<file path="config.mk">
export PLATFORM = asap7
export DESIGN_NAME = csum_share_ctrl
export DESIGN_NICKNAME = d
export VERILOG_FILES = /design/src/rtl/csum_share_ctrl.sv
export SDC_FILE = /design/constraint.sdc
export NUM_CORES = 1
export LEC_CHECK = 0
export BUFFER_PORTS_ARGS = -buffer_cell BUFx2_ASAP7_75t_R
export CORE_ASPECT_RATIO = 0.9
export CORE_UTILIZATION = 53
export CORNER = TC
export CTS_BUF_LIST = BUFx8_ASAP7_75t_R
export DETAILED_ROUTE_END_ITERATION = 16
export PLACE_DENSITY = 0.84
export SLEW_MARGIN = 15
export SYNTH_ARGS = -nofsm -noshare
export SYNTH_HDL_FRONTEND = slang
export SYNTH_SLANG_ARGS = --single-unit
</file>
<file path="constraint.sdc">
# times in ps, capacitances in fF
create_clock -name clk_data -period 360 [get_ports clk_data]
set_input_delay 36 -clock clk_data [delete_from_list [all_inputs] [get_ports clk_data]]
set_output_delay 36 -clock clk_data [all_outputs]
set_load 5 [all_outputs]
</file>
<file path="src/rtl/csum_share_ctrl.sv">
// csum_share_ctrl: round-robin scheduler sharing one cumulative-sum engine between NREQ requesters
// Ports:
//   clk_data, rst_n          : single clock, synchronous active-low reset
//   req, req_n, req_data     : per-requester job request, word count and data word (packed slices)
//   gnt                      : registered one-hot grant, held for the whole job
//   data_rdy                 : granted requester's word consumed this cycle
//   eng_start, eng_n         : one-cycle engine start pulse with word count
//   eng_data                 : data word to engine, valid while data_rdy
//   eng_done, eng_sum        : engine completion level and its sum
//   res_valid/id/sum/err     : result port (valid/ready), res_err marks engine timeout
//   res_ready                : consumer accepts result
//   busy                     : controller not idle
module csum_share_ctrl #(
    parameter int NREQ = 4,
    parameter int DW   = 8,
    parameter int NW   = 8,
    parameter int SW   = 16,
    parameter int TMO  = 15
) (
    input  logic                    clk_data,
    input  logic                    rst_n,
    input  logic [NREQ-1:0]         req,
    input  logic [NREQ*NW-1:0]      req_n,
    input  logic [NREQ*DW-1:0]      req_data,
    output logic [NREQ-1:0]         gnt,
    output logic                    data_rdy,
    output logic                    eng_start,
    output logic [NW-1:0]           eng_n,
    output logic [DW-1:0]           eng_data,
    input  logic                    eng_done,
    input  logic [SW-1:0]           eng_sum,
    output logic                    res_valid,
    output logic [$clog2(NREQ)-1:0] res_id,
    output logic [SW-1:0]           res_sum,
    output logic                    res_err,
    input  logic                    res_ready,
    output logic                    busy
);
    localparam int IW = $clog2(NREQ);
    localparam int TW = $clog2(TMO + 1);

    typedef enum logic [2:0] {IDLE, LOAD, FEED, WAIT, RESULT} state_t;

    state_t        state, state_nxt;
    logic [IW-1:0] rr, id, win;
    logic [NW-1:0] n, cnt;
    logic [TW-1:0] tcnt;
    logic [IW-1:0] idx;

    // walk the ring from the highest offset down so the nearest set bit at/after rr wins
    always_comb begin
        win = '0;
        idx = '0;
        for (int k = NREQ - 1; k >= 0; k--) begin
            idx = IW'((int'(rr) + k) % NREQ);
            if (req[idx]) win = idx;
        end
    end

    always_comb begin
        state_nxt = state;
        eng_start = 1'b0;
        eng_n     = '0;
        data_rdy  = 1'b0;
        eng_data  = '0;
        res_valid = 1'b0;
        busy      = state != IDLE;
        unique case (state)
            IDLE:   if (|req) state_nxt = LOAD;
            LOAD: begin
                eng_start = 1'b1;
                eng_n     = n;
                state_nxt = (n == '0) ? RESULT : FEED;
            end
            FEED: begin
                data_rdy  = 1'b1;
                eng_data  = req_data[id*DW +: DW];
                state_nxt = (cnt == NW'(1)) ? WAIT : FEED;
            end
            WAIT:   if (eng_done || tcnt == TW'(TMO - 1)) state_nxt = RESULT;
            RESULT: begin
                res_valid = 1'b1;
                if (res_ready) state_nxt = IDLE;
            end
            default: state_nxt = IDLE;
        endcase
    end

    assign res_id = id;

    always_ff @(posedge clk_data) begin
        if (!rst_n) begin
            state   <= IDLE;
            rr      <= '0;
            id      <= '0;
            n       <= '0;
            cnt     <= '0;
            tcnt    <= '0;
            gnt     <= '0;
            res_sum <= '0;
            res_err <= 1'b0;
        end else begin
            state <= state_nxt;
            unique case (state)
                IDLE: if (|req) begin
                    id  <= win;
                    n   <= req_n[win*NW +: NW];
                    gnt <= NREQ'(1) << win;
                    rr  <= (win == IW'(NREQ - 1)) ? '0 : win + 1'b1;
                end
                // zero-length jobs reach RESULT straight from here with a clean zero result
                LOAD: begin
                    cnt     <= n;
                    res_sum <= '0;
                    res_err <= 1'b0;
                end
                FEED: begin
                    cnt  <= cnt - 1'b1;
                    tcnt <= '0;
                end
                // done takes priority over a timeout landing on the same cycle
                WAIT: begin
                    tcnt <= tcnt + 1'b1;
                    if (eng_done) begin
                        res_sum <= eng_sum;
                        res_err <= 1'b0;
                    end else if (tcnt == TW'(TMO - 1)) begin
                        res_sum <= '0;
                        res_err <= 1'b1;
                    end
                end
                RESULT: if (res_ready) gnt <= '0;
                default: ;
            endcase
        end
    end
endmodule

</file>
# --- Word-level counts from Yosys, hierarchy flattened ---
# Cells that the tools add are included.
word_totals:
  regBits: 48
  inputBits: 88
  output_inout_bits: 43
classes:
  shift: 3
  n_reduce_logical: 13
  n_lt_le_gt_ge: 4
  n_addsub: 6
  muxes: 35
  eq_ne: 11
op_table:
  columns: ["op", "count"]
  rows:
  - ["indexed part select 32 x 6 -> 8 bit", 2]
  - ["two-way mux 16 bit", 2]
  - ["case mux 16 bit (2 select lines)", 1]
  - ["two-way mux 8 bit", 2]
  - ["case mux 4 bit (2 select lines)", 2]
  - ["case mux 8 bit (2 select lines)", 1]
  - ["case mux 3 bit (5 select lines)", 1]
  - ["less-than comparator 2 x 3 -> 1 bit, second input constant", 4]
  - ["two-way mux 3 bit", 4]
  - ["two-way mux 1 bit", 10]
  - ["two-way mux 2 bit", 5]
  - ["binary-select mux 1 bit (select 2 bit)", 4]
  - ["equality test 8 x 1 -> 1 bit, second input constant", 1]
  - ["zero test 8 bit", 1]
  - ["two-way mux 4 bit", 2]
  - ["nonzero test 2 bit", 4]
  - ["subtractor 8 x 1 -> 8 bit, second input constant", 1]
  - ["equality test 3 x 2 -> 1 bit, second input constant", 2]
  - ["inequality test 2 bit, second input constant", 3]
  - ["AND reduction 3 bit", 2]
  - ["adder 2 x 1 -> 2 bit, second input constant", 2]
  - ["adder 2 bit, second input constant", 2]
  - ["adder 4 x 1 -> 4 bit, second input constant", 1]
  - ["equality test 4 bit, second input constant", 1]
  - ["11 further kinds", 12]

# --- Longest topological paths before layout ---
# Gate-level depths: netlist (run 1).
logic_depth:
  word_depth: 10
  ltp_mapped: 9

# --- Worst setup path after synthesis (run 1) ---
# No wires, ideal clock.
synth_timing:
  path_type: "reg-to-reg"
  from: "register rr[1]"
  to: "register n[7]"
  stages_incl_launch_ff: 8
  setup_time_ps: 20.9
  slack_ps: 87.4
  arrival_ps: 251.7
  period_less_slack_ps: 272.6
  n_path_buf: 2
  cell_sequence: "DFFHQNx1 -> INVx1 -> AND4x1 -> BUFx2 -> OR3x1 -> BUFx6f -> OR4x1 -> AND5x1"
synth_between:
  elab_chain_cells: 8
synth_rtl:
  columns: ["element", "line", "source"]
  rows:
  - ["start, declared", "45", "logic [IW-1:0] rr, id, win;"]
  - ["start signal, assigned", "109", "rr <= (win == IW'(NREQ - 1)) ? '0 : win + 1'b1;"]
  - ["adder 2 bit", "55", "idx = IW'((int'(rr) + k) % NREQ);"]
  - ["binary-select mux 1 bit (select 2 bit)", "56", "if (req[idx]) win = idx;"]
  - ["two-way mux 1 bit (implied by the code)", "56", null]
  - ["two-way mux 2 bit (3 in series)", "56", null]
  - ["two-way mux 2 bit (*)", "56", null]
  - ["indexed part select 32 x 6 -> 8 bit (*)", "107", "n <= req_n[win*NW +: NW];"]
  - ["end signal, assigned", "107", null]
  - ["end, declared", "46", "logic [NW-1:0] n, cnt;"]
# Every way passes the cells marked *; elsewhere a longest branch is shown, timed or not. The select of a mux whose other input is x is not followed.
# A chain may end at the register's enable or synchronous reset.

# --- Worst setup path after layout (run 1) ---
layout_timing:
  from: "register state[2]"
  to: "output eng_data[4]"
layout_between:
  elab_chain_cells: 2
layout_rtl:
  columns: ["element", "line", "source"]
  rows:
  - ["start, declared", "44", "state_t state, state_nxt;"]
  - ["start signal, assigned", "103", "state <= state_nxt;"]
  - ["equality test 3 x 2 -> 1 bit", "68", "unique case (state)"]
  - ["two-way mux 8 bit", "68", null]
  - ["end, declared", "29", "output logic [DW-1:0] eng_data,"]
# No other way between the ends.

==> results of run 1 <==
-- registers in the layout, summed over array words and instances (netlist names) --
signal / flops
res_sum: 16
cnt: 8
n: 8
gnt: 4
tcnt: 4
state: 3
res_id: 2
rr: 2
res_err: 1
-- synth_stat cells --
| library cell | number | share of area (%) |
|---|---|---|
| BUFx6f | 2 | 0.63 |
| INVx1 | 40 | 3.8 |
| AND5x1 | 7 | 1.8 |
| XNOR2x2 | 2 | 0.70 |
| OR3x1 | 8 | 1.5 |
| OR2x2 | 10 | 1.9 |
| AO21x1 | 34 | 6.5 |
| AND3x1 | 17 | 3.2 |
| AND4x1 | 10 | 2.2 |
| OA21x2 | 19 | 4.2 |
| NOR2x1 | 13 | 2.5 |
| OAI21x1 | 1 | 0.25 |
| AOI211x1 | 1 | 0.38 |
| AO33x2 | 1 | 0.32 |
| AOI21x1 | 8 | 2.0 |
| OA31x2 | 9 | 4.3 |
| AO221x1 | 2 | 0.63 |
| BUFx2 | 21 | 3.3 |
| INVx4 | 1 | 0.19 |
| AOI221x1 | 1 | 0.44 |
| DFFHQNx1 | 48 | 30 |
| BUFx3 | 5 | 0.95 |
| AND2x2 | 43 | 8.2 |
| AO22x1 | 16 | 4.6 |
| OA211x2 | 22 | 5.6 |
| AO32x1 | 1 | 0.25 |
| INVx2 | 2 | 0.25 |
| NAND2x1 | 16 | 3.0 |
| OR4x1 | 27 | 6.0 |
-- final cells by class --
type	instances	area (µm²)	area share [%]
clock buffers	7	1.22	2.15
clock inverters	1	0.0729	0.128
inverters	43	1.97	3.46
multi-input cells	268	27.8	48.9
flip-flops and latches	48	14.0	24.6
well taps	64	1.87	3.28
repair buffers	135	9.91	17.4
-- worst paths after layout --
kind | endpoint | startpoint
setup / recovery | eng_data[4] | state[2]
hold reg to reg | tcnt[1] | tcnt[1]
hold / removal | res_sum[4] | eng_sum[4]
setup reg to reg | n[7] | rr[1]
-- layout by cell type (no fill, tap or decap) --
cell type / instances
BUFx3: 5
AO32x1: 1
AOI211x1: 1
AND2x2: 43
AND5x1: 7
AND4x1: 10
OR4x1: 27
AOI221x1: 1
INVx1: 40
BUFx2: 130
BUFx8: 7
XNOR2x2: 2
OA21x2: 19
AND3x1: 17
OA31x2: 9
AO22x1: 16
INVx4: 1
AO33x2: 1
OA211x2: 22
AO221x1: 2
AOI21x1: 8
INVx2: 1
INVx3: 2
OR3x2: 1
OR2x2: 10
OR3x1: 7
OAI21x1: 1
DFFHQNx1: 48
AO21x1: 34
NOR2x1: 13
NAND2x1: 16
-- critical path, stage by stage (launching register included) --
cell and delay [ps]:
DFFHQNx1 54, INVx1 25, OR3x1 50, INVx3 41, OA211x2 52, BUFx2 28
-- per-layer routing --
metal | track usage, % | vias to the layer above
M1 | - | 1611
M2 | 22.3 | 2018
M3 | 18.4 | 295
M4 | 3.04 | 105
M5 | 5.68 | 0
M6 | 0 | 0
M7 | 0 | -
-- logic make-up (layout without fill, tap and decap cells) --
group / count (synthesis) / after routing
compound gates: 115 / 115
xor+xnor: 2 / 2
simple gates: 151 / 151
flops: 48 / 48
buf+inv: 71 / 186
-- where the power goes --
group	internal (mW)	switching (mW)	total, mW
Sequential	0.236	0.0439	0.280
Combinational	0.255	0.306	0.561
Clock	0.0671	0.0521	0.119
-- timing repair --
| item | 4_1_cts | 5_1_grt |
|---|---|---|
| gates resized for setup | 0 | 2 |
| setup buffers | 0 | 0 |
| setup endpoints to repair | 0 | 5 |
==> summary.md, run 1 <==
| Metric | Value |
|---|---|
| Status | `complete, no violations` |
| Total track usage | `10.0%` |
| Synth Cell Area | `about 46 µm²` |
| Root Driver | `BUFx8` |
| Antenna diodes | `0` |
| CTS max path bufs | `2` |
| XOR/XNOR Fraction of Synth Area | `less than 1%` |
| DRT iter0 DRCs | `~150` |
| WL M2 | `~380 µm` |
| Input/output buffers | `130` |
| Final Hold Fails | `0` |
| Worst hold path class | `in2reg` |
| Core Box Area | `roughly 84 µm²` |
| Total power | `just under 1 mW` |
| Pre-CTS setup slack | `roughly 59 ps` |
| Final core occ | `about two thirds` |
| Post-DR wirelength/cell | `1.88 µm` |
| CTS sink count | `48` |
| Setup violators final | `0` |
| I/O pin count | `roughly 130` |
| Sequential area share after synthesis | `30.4%` |
| DRT Pass-1 Iters | `4` |
| Row count | `32` |
| Adder-cell area share of the yosys netlist | `0%` |
| Clock slew at reported path FFs | `18 ps` |
| Final #Nets | `~590` |
| Vias per inst | `7.12` |
| Hold-fix buffers, CTS | `0` |
| WL M4 | `106 µm` |
| CTS tree | `built` |
| Worst Hold Depth | `3` |
| CTS buffer count | `5` |
| Final setup TNS | `0 ps` |
| Simple-gate share of the synthesized area | `30.3%` |
| Top Metal Used | `M5` |
| R2r setup slk | `between 50 and 60 ps` |
| Largest family of logic cells by synthesized area | `simple AND/OR/NAND/NOR gates` |
| # DRC | `0` |
| WL final | `1070 µm` |
| Post-synthesis cell count | `about 390` |
| Number of global-route vias before repair | `roughly 4000` |
| M3 routed WL | `about 490 µm` |
| Area grow syn2layout | `23.6%` |
| Worst-Skew Late Latency | `just under 50 ps` |
| Netlist cell types | `29` |
| Skew final | `approximately 2.4 ps` |
| RSZ-0062 raised after global routing | `false` |
| Final WS setup | `about 22 ps` |
| Gr ovfl total | `0` |
| Leak | `about 51 nW` |
| Critical Path Sink Type | `output port` |
| Die X | `roughly 12 µm` |
| Share of cells above drive strength 1 | `between 50% and 60%` |
| Yosys reg bits | `48` |
| Syn Area/Cell | `between 0.1 and 0.15 µm²` |
| Crit path DAT | `between 300 and 400 ps` |
| Design Area, Final | `roughly 57 µm²` |
| Placer Congestion | `0.552` |
| Placed Area | `between 50 and 60 µm²` |
| FF-to-FF path depth | `5` |
| Max VDD drop | `6.59 mV` |
| Via count | `about 4000` |
| Worst setup SP type | `flip-flop` |
| CTS H-tree lvls | `2` |
| Worst EP required | `324 ps` |
| Post-DP HPWL | `between 800 and 900 µm` |
| Max Cap Violations | `0` |
| WHS | `approximately 23 ps` |
| Largest net degree at the start of global routing | `48` |
| Worst-margin pin slew | `between 150 and 200 ps` |
| Max frequency | `just under 3000 MHz` |
| Post-placement cell count | `around 560` |
| Final Non-Filler Cells | `between 500 and 600` |
| Min Tclk post-route | `338 ps` |
| Crit path kind | `reg2out` |
| Ys Warns | `1` |
| First-pass GRT wire length | `roughly 1700 µm` |
| Power Density | `around 17000 nW/µm²` |
| Post-Synthesis Net Count | `475` |
| Max-slew violations | `0` |
| DRT antenna net count | `0` |
| Die ar. | `~130 µm²` |
| Crit-path max FO | `21` |
| Rel. slew slack | `roughly half` |
| Final worst-path cycle share | `a little over nine tenths` |
| # fillers | `about 480` |
| Compound-Gate Fraction of Synth Area | `between 20% and 30%` |
| Die Y | `about 11 µm` |
| Initial Utilization | `between 50% and 60%` |
(Power assumes the default switching activity.)
==> run 2: changes to the inputs <==
--- a/config.mk
+++ b/config.mk
@@ -5,6 +5,7 @@
 export SDC_FILE = /design/constraint.sdc
 export NUM_CORES = 1
 export LEC_CHECK = 0
+export ABC_AREA = 1
 export BUFFER_PORTS_ARGS = -buffer_cell BUFx2_ASAP7_75t_R
 export CORE_ASPECT_RATIO = 0.9
 export CORE_UTILIZATION = 53
==> run 2 against run 1 <==
  * Global-route usage down 0.21 points
  * Via count grew 0.50%
  * Combinational power is 61% higher
  * Sequential share of layout area fell by 1.3 points
  * Count of clock-buffer cells in the layout decreased by 1
  * Maximum frequency about the same
  * Largest cell class unchanged
  * Largest power group unchanged
==> summary.md, run 2 <==
| Metric | Value |
|---|---|
| Status | `complete, no violations` |
| CTS max path bufs | `2` |
| Crit path DAT | `around 370 ps` |
| Ys Warns | `1` |
| Worst-Skew Late Latency | `between 50 and 60 ps` |
| Share of cells above drive strength 1 | `44.7%` |
| Seq pwr share | `around a quarter` |
| Post-DP HPWL | `between 800 and 900 µm` |
| Int Pwr | `0.699 mW` |
| Crit path kind | `reg2reg` |
| Logic pwr share | `just under 70%` |
| Total track usage | `about 9.8%` |
| CTS sink count | `48` |
| CTS H-tree lvls | `2` |
| Worst Hold Depth | `3` |
| Setup violators final | `0` |
| Max FFs per register | `16` |
| Min Tclk post-route | `338 ps` |
| CTS tree | `built` |
| Sequential area share after synthesis | `between 20 and 30%` |
| Total power | `between 1 and 1.5 mW` |
| Skew final | `between 3 and 4 ps` |
| Rel. slew slack | `between 60% and 70%` |
| Max VDD drop | `around 6.3 mV` |
| DRT antenna net count | `0` |
| Antenna diodes | `0` |
| M4 GRT Util | `between 3 and 4%` |
| Hold Path Sink | `n[2]` |
| FF-to-FF path depth | `13` |
| Vias per inst | `between 6 and 7` |
| Final #Nets | `approximately 650` |
| Design Area, Final | `roughly 60 µm²` |
| Synth Cell Area | `between 40 and 50 µm²` |
| CTS buffer count | `5` |
| DRT iter0 DRCs | `67` |
| Gr ovfl total | `0` |
| Final Hold Fails | `0` |
| Net Sw Power | `0.634 mW` |
| Synth top area cells | `DFFHQNx1 (29%), OA21x2 (13%), NAND2x1 (8.5%), AOI21x1 (8.2%), INVx1 (6.5%)` |
| Post-Synthesis Net Count | `between 500 and 600` |
| Max frequency | `~3000 MHz` |
| M2 Track Usage GR | `between 20% and 30%` |
| Netlist cell types | `29` |
| Final worst-path cycle share | `a little over nine tenths` |
| Critical Path Sink Type | `flip-flop` |
| Largest net degree at the start of global routing | `36` |
| Reg with most FFs | `res_sum` |
| Root Driver | `BUFx8` |
| RSZ-0062 raised after global routing | `false` |
| Placer Congestion | `roughly 0.6` |
| Most common library cells after synthesis | `INVx1 (71), OA21x2 (59), DFFHQNx1 (48), NAND2x1 (47)` |
| Leak | `roughly 53 nW` |
| DRT Pass-1 Iters | `4` |
| Max Cap Violations | `0` |
| Die X | `around 12 µm` |
| Clock slew at reported path FFs | `between 15 and 20 ps` |
| Share of flip-flops with an asynchronous set or reset | `0%` |
| Hold Crit Start | `req_n[2]` |
| Die ar. | `about 130 µm²` |
| Power Density | `approximately 22000 nW/µm²` |
| Prevailing post-synth register cell | `DFFHQNx1` |
| Yosys reg bits | `48` |
| Worst-margin pin slew | `about 120 ps` |
| Most frequent cells in the layout | `BUFx2 (130), INVx1 (71), OA21x2 (59)` |
| Core Box Area | `just under 90 µm²` |
| Hold-fix buffers, CTS | `0` |
| RR Startpoint | `rr[0]` |
| Post-DR wirelength/cell | `between 1.5 and 2 µm` |
| I/O pin count | `about 130` |
| WL final | `1050 µm` |
| Input/output buffers | `130` |
| Die Y | `between 10 and 15 µm` |
| Final setup TNS | `0 ps` |
| Most common cell after layout, fill and taps aside | `BUFx2` |
| Crit-path max FO | `16` |
| Max-slew violations | `0` |
| R2r setup slk | `around 22 ps` |
| Worst hold path class | `in2reg` |
| RR Endpoint | `n[7]` |
| Clock power share | `8.7%` |
| Most common cell in the netlist | `INVx1` |
| Sw Share | `a little under half` |
| Synth area leader | `DFFHQNx1` |
| Via count | `around 4000` |
| # DRC | `0` |
| M3 Usage GRT | `19.7%` |
| Initial Utilization | `a little over half` |
| Area grow syn2layout | `24.7%` |
| Worst EP required | `between 300 and 400 ps` |
| Largest regs | `res_sum (16), cnt (8), n (8)` |
| Row count | `33` |
| Syn Area/Cell | `about 0.11 µm²` |
| Number of global-route vias before repair | `slightly above 4000` |
| Busiest grt layer | `M2` |
| First-pass GRT wire length | `around 1800 µm` |
| Placed Area | `between 50 and 60 µm²` |
| Worst setup SP type | `flip-flop` |
| Area share of the largest cell type after synthesis | `between 20 and 30%` |
| Post-synthesis cell count | `between 400 and 500` |
==> run 2: cell type report <==
class | instances | area, µm²
inverters | 72 | 3.16
repair buffers | 143 | 10.7
multi-input cells | 290 | 29.0
clock inverters | 2 | 0.175
clock buffers | 6 | 1.05
flip-flops and latches | 48 | 14.0
well taps | 66 | 1.92
fillers | 508 | 29.0
==> run 2: repair_timing <==
action / CTS / global route
setup buffers: 0 / 0
endpoints found under the setup margin: 0 / 4
resized for setup: 0 / 1
==> run 2: cell families after synthesis <==
group / synth area share (%)
DFF: 29.1
xor gates and xnor gates: 0.666
buffers and inverters: 10.7
and+or+nand+nor: 23.8
AOI/OAI and AO/OA: 35.7
==> run 2: power by group through the flow <==
| stage | clock (mW) | combinational [mW] | sequential (mW) |
|---|---|---|---|
| 2_1_floorplan | 0 | 0.781 | 0.314 |
| 3_3_place_gp | 0 | 0.888 | 0.321 |
| 3_5_place_dp | 0 | 0.900 | 0.322 |
| 4_1_cts | 0.115 | 0.902 | 0.315 |
| 5_1_grt | 0.120 | 0.948 | 0.319 |
| 6_report | 0.115 | 0.903 | 0.315 |
==> run 2: metrics by stage <==
| stage | hold WS, ps | utilization (%) | worst slack, ps | instances |
|---|---|---|---|---|
| 2_1_floorplan | 45.1 | - | 20.7 | 433 |
| 3_3_place_gp | 64.0 | 66.0 | 20.0 | 619 |
| 3_5_place_dp | 64.9 | 66.0 | 10.6 | 619 |
| 4_1_cts | 10.9 | 67.4 | 15.3 | 627 |
| 5_1_grt | 10.7 | 67.4 | 4.79 | 627 |
| 6_report | 11.1 | 67.4 | 22.4 | 627 |
==> run 2: worst max path at each step <==
stage          start    to  slack (ps)  depth (start not counted)
4_1_cts        rr[0]  n[7]          15                         13
3_3_place_gp   rr[0]  n[7]          20                         13
3_5_place_dp   rr[0]  n[7]          11                         13
6_report       rr[0]  n[7]          22                         13
5_1_grt        rr[0]  n[7]           5                         13
2_1_floorplan  rr[0]  n[4]          21                         12
==> run 2: metal layers <==
layer | wire (µm) | vias to the layer above
M1 | - | 1686
M2 | 376 | 2029
M3 | 495 | 241
M4 | 99 | 93
M5 | 79 | 0
M6 | 0 | 0
M7 | 0 | -
==> run 2: critical path, cell delays in order, from the launching register on <==
cell	delay (ps)
DFFHQNx1	54
BUFx3	26
INVx1	27
NAND2x1	16
AOI21x1	20
NOR2x1	28
OAI21x1	25
NAND2x1	13
OAI21x1	15
BUFx6f	30
NAND2x2	22
NOR2x1	17
AOI21x1	12
AOI21x1	14
==> run 3: changes to the inputs <==
--- a/config.mk
+++ b/config.mk
@@ -8,11 +8,11 @@
 export ABC_AREA = 1
 export BUFFER_PORTS_ARGS = -buffer_cell BUFx2_ASAP7_75t_R
 export CORE_ASPECT_RATIO = 0.9
-export CORE_UTILIZATION = 53
+export CORE_UTILIZATION = 43
 export CORNER = TC
 export CTS_BUF_LIST = BUFx8_ASAP7_75t_R
 export DETAILED_ROUTE_END_ITERATION = 16
-export PLACE_DENSITY = 0.84
+export PLACE_DENSITY = 0.71
 export SLEW_MARGIN = 15
 export SYNTH_ARGS = -nofsm -noshare
 export SYNTH_HDL_FRONTEND = slang
==> run 3 against run 2 <==
  * Hold slack better by 0.18 ps
  * Worst setup slack better by 2.0 ps
  * Largest power group unchanged
  * Via count is 0.37% higher
==> summary.md, run 3 (synthesis gave the netlist of run 2 again) <==
| Metric | Value |
|---|---|
| Leak | `52.8 nW` |
| Max frequency | `slightly below 3000 MHz` |
| Worst EP required | `about 400 ps` |
| Clock power share | `approximately 7.5%` |
| CTS max path bufs | `2` |
| Worst-Skew Late Latency | `between 40 and 50 ps` |
| Min Tclk post-route | `between 300 and 400 ps` |
| Final worst-path cycle share | `roughly 93%` |
| Post-DR wirelength/cell | `roughly 1.7 µm` |
| # fillers | `621` |
| Setup violators final | `0` |
| Crit path DAT | `between 300 and 400 ps` |
| Final Hold Fails | `0` |
| Logic pwr share | `roughly two thirds` |
| Pre-CTS setup slack | `about 21 ps` |
| CTS sink count | `48` |
| Most common cell after layout, fill and taps aside | `BUFx2` |
| Vias per inst | `approximately 6.4` |
| Worst-margin pin slew | `between 100 and 150 ps` |
| First-pass GRT wire length | `around 1700 µm` |
| Total track usage | `between 8 and 9%` |
| Final #Nets | `648` |
| Post-DP HPWL | `~900 µm` |
| Gr ovfl total | `0` |
| Largest net degree at the start of global routing | `37` |
| Critical Path Sink Type | `flip-flop` |
| RSZ-0062 raised after global routing | `false` |
| Die Y | `12.0 µm` |
| Net Sw Power | `~0.63 mW` |
| CTS buffer count | `5` |
| Max-slew violations | `0` |
| Share of cells above drive strength 1 | `approximately 44%` |
| Critical path's top delay family | `compound AO/OA/AOI/OAI gates` |
| Setup bufs post-CTS | `0` |
| Placer Congestion | `0.565` |
| Number of global-route vias before repair | `approximately 4000` |
| CTS tree | `built` |
| Cell Chain, Critical Path | `BUFx6f -> INVx1 -> NAND2x1 -> AOI21x1 -> NOR2x1 -> OAI21x1 -> NAND2x1 -> OAI21x1 -> BUFx3 -> NAND2x1 -> AOI21x1 -> NOR2x1 -> AOI21x1` |
| Max FFs per register | `16` |
| CP bufs+invs | `3` |
| Most frequent cells in the layout | `BUFx2 (130), INVx1 (72), OA21x2 (59)` |
| Hold-fix buffers, CTS | `0` |
| Skew final | `2.80 ps` |
| Area grow syn2layout | `24.5%` |
| Via count | `~4000` |
| Row count | `36` |
| Clock slew at reported path FFs | `17 ps` |
| Final WS setup | `about 24 ps` |
| Post-CTS resize count | `0` |
| Int Pwr | `approximately 0.69 mW` |
| Max Cap Violations | `0` |
| Final setup TNS | `0 ps` |
| CTS H-tree lvls | `2` |
| Largest regs | `res_sum (16), cnt (8), n (8)` |
| Initial Utilization | `between 40% and 50%` |
| WL final | `1060 µm` |
| Sw Share | `between 40 and 50%` |
| Worst hold path class | `in2reg` |
| Crit path kind | `reg2reg` |
| Die X | `about 13 µm` |
| # DRC | `0` |
| Crit-path max FO | `13` |
| Power Density | `~22000 nW/µm²` |
| Root Driver | `BUFx8` |
| Max VDD drop | `roughly 8.7 mV` |
| Reg with most FFs | `res_sum` |
| Slowest cell delay on critical path | `between 50 and 60 ps` |
| FF+latch area | `between 10 and 15 µm²` |
| Slowest CP cell | `DFFHQNx1` |
| Rel. slew slack | `61.1%` |
| Worst setup SP type | `flip-flop` |
| I/O pin count | `around 130` |
| Input/output buffers | `130` |
| Die ar. | `between 150 and 200 µm²` |
| Antenna diodes | `0` |
| Core Box Area | `between 100 and 150 µm²` |
| Seq pwr share | `between 20% and 30%` |
| DRT Pass-1 Iters | `3` |
| Status | `complete, no violations` |
| DRT antenna net count | `0` |
| Area of the multi-input gates | `between 20 and 30 µm²` |
| DRT iter0 DRCs | `between 70 and 80` |
-- run 3: final timing paths --
path | slack [ps] | cells after the start | endpoint | startpoint
min reg2reg | 67 | 2 | n[3] | n[3]
max | 24 | 13 | n[4] | rr[0]
min | 11 | 3 | n[7] | req_n[7]
max reg2reg | 24 | 13 | n[4] | rr[0]
-- run 3: through the flow --
| step | power [mW] | cells | util [%] | hold slack, ps | cell area [µm²] |
|---|---|---|---|---|---|
| global placement | 1.22 | 625 | 54.5 | 63.9 | 59.0 |
| CTS | 1.33 | 632 | 55.4 | 10.5 | 59.9 |
| finish | 1.32 | 632 | 55.4 | 11.3 | 59.9 |
| global route | 1.37 | 632 | 55.4 | 11.2 | 59.9 |
| floorplan | 1.09 | 433 | - | 45.1 | 48.1 |
| detailed placement | 1.23 | 625 | 54.5 | 64.9 | 59.0 |
-- run 3: power by group through the flow --
stage          clock, mW  sequential [mW]  combinational (mW)
6_report          0.0989            0.315               0.905
5_1_grt            0.105            0.318               0.951
4_1_cts            0.100            0.315               0.910
3_5_place_dp           0            0.322               0.907
3_3_place_gp           0            0.321               0.898
2_1_floorplan          0            0.314               0.781
-- run 3: layout make-up --
class	count	share of cell area (%)
clock buffers	5	1.46
clock inverters	2	0.170
inverters	72	5.28
multi-input cells	290	48.3
flip-flops and latches	48	23.4
well taps	72	3.50
repair buffers	143	17.9
-- run 3: worst register-to-register path: cells and delay by family, from the launching register on --
kind                   cells  stage delay, ps
DFF                        1              53
buffers and inverters      3              90
and+or+nand+nor            5              90
AOI/OAI and AO/OA          5              91
-- run 3: metal layers --
layer / part of all wire (%) / global-route usage, % / wire length [µm]
M3: 45 / 15.5 / 478
M6: 0 / 0 / 0
M7: 0 / 0 / 0
M2: 39 / 17.6 / 411
M5: 6.8 / 3.54 / 72
M4: 9.1 / 2.92 / 96
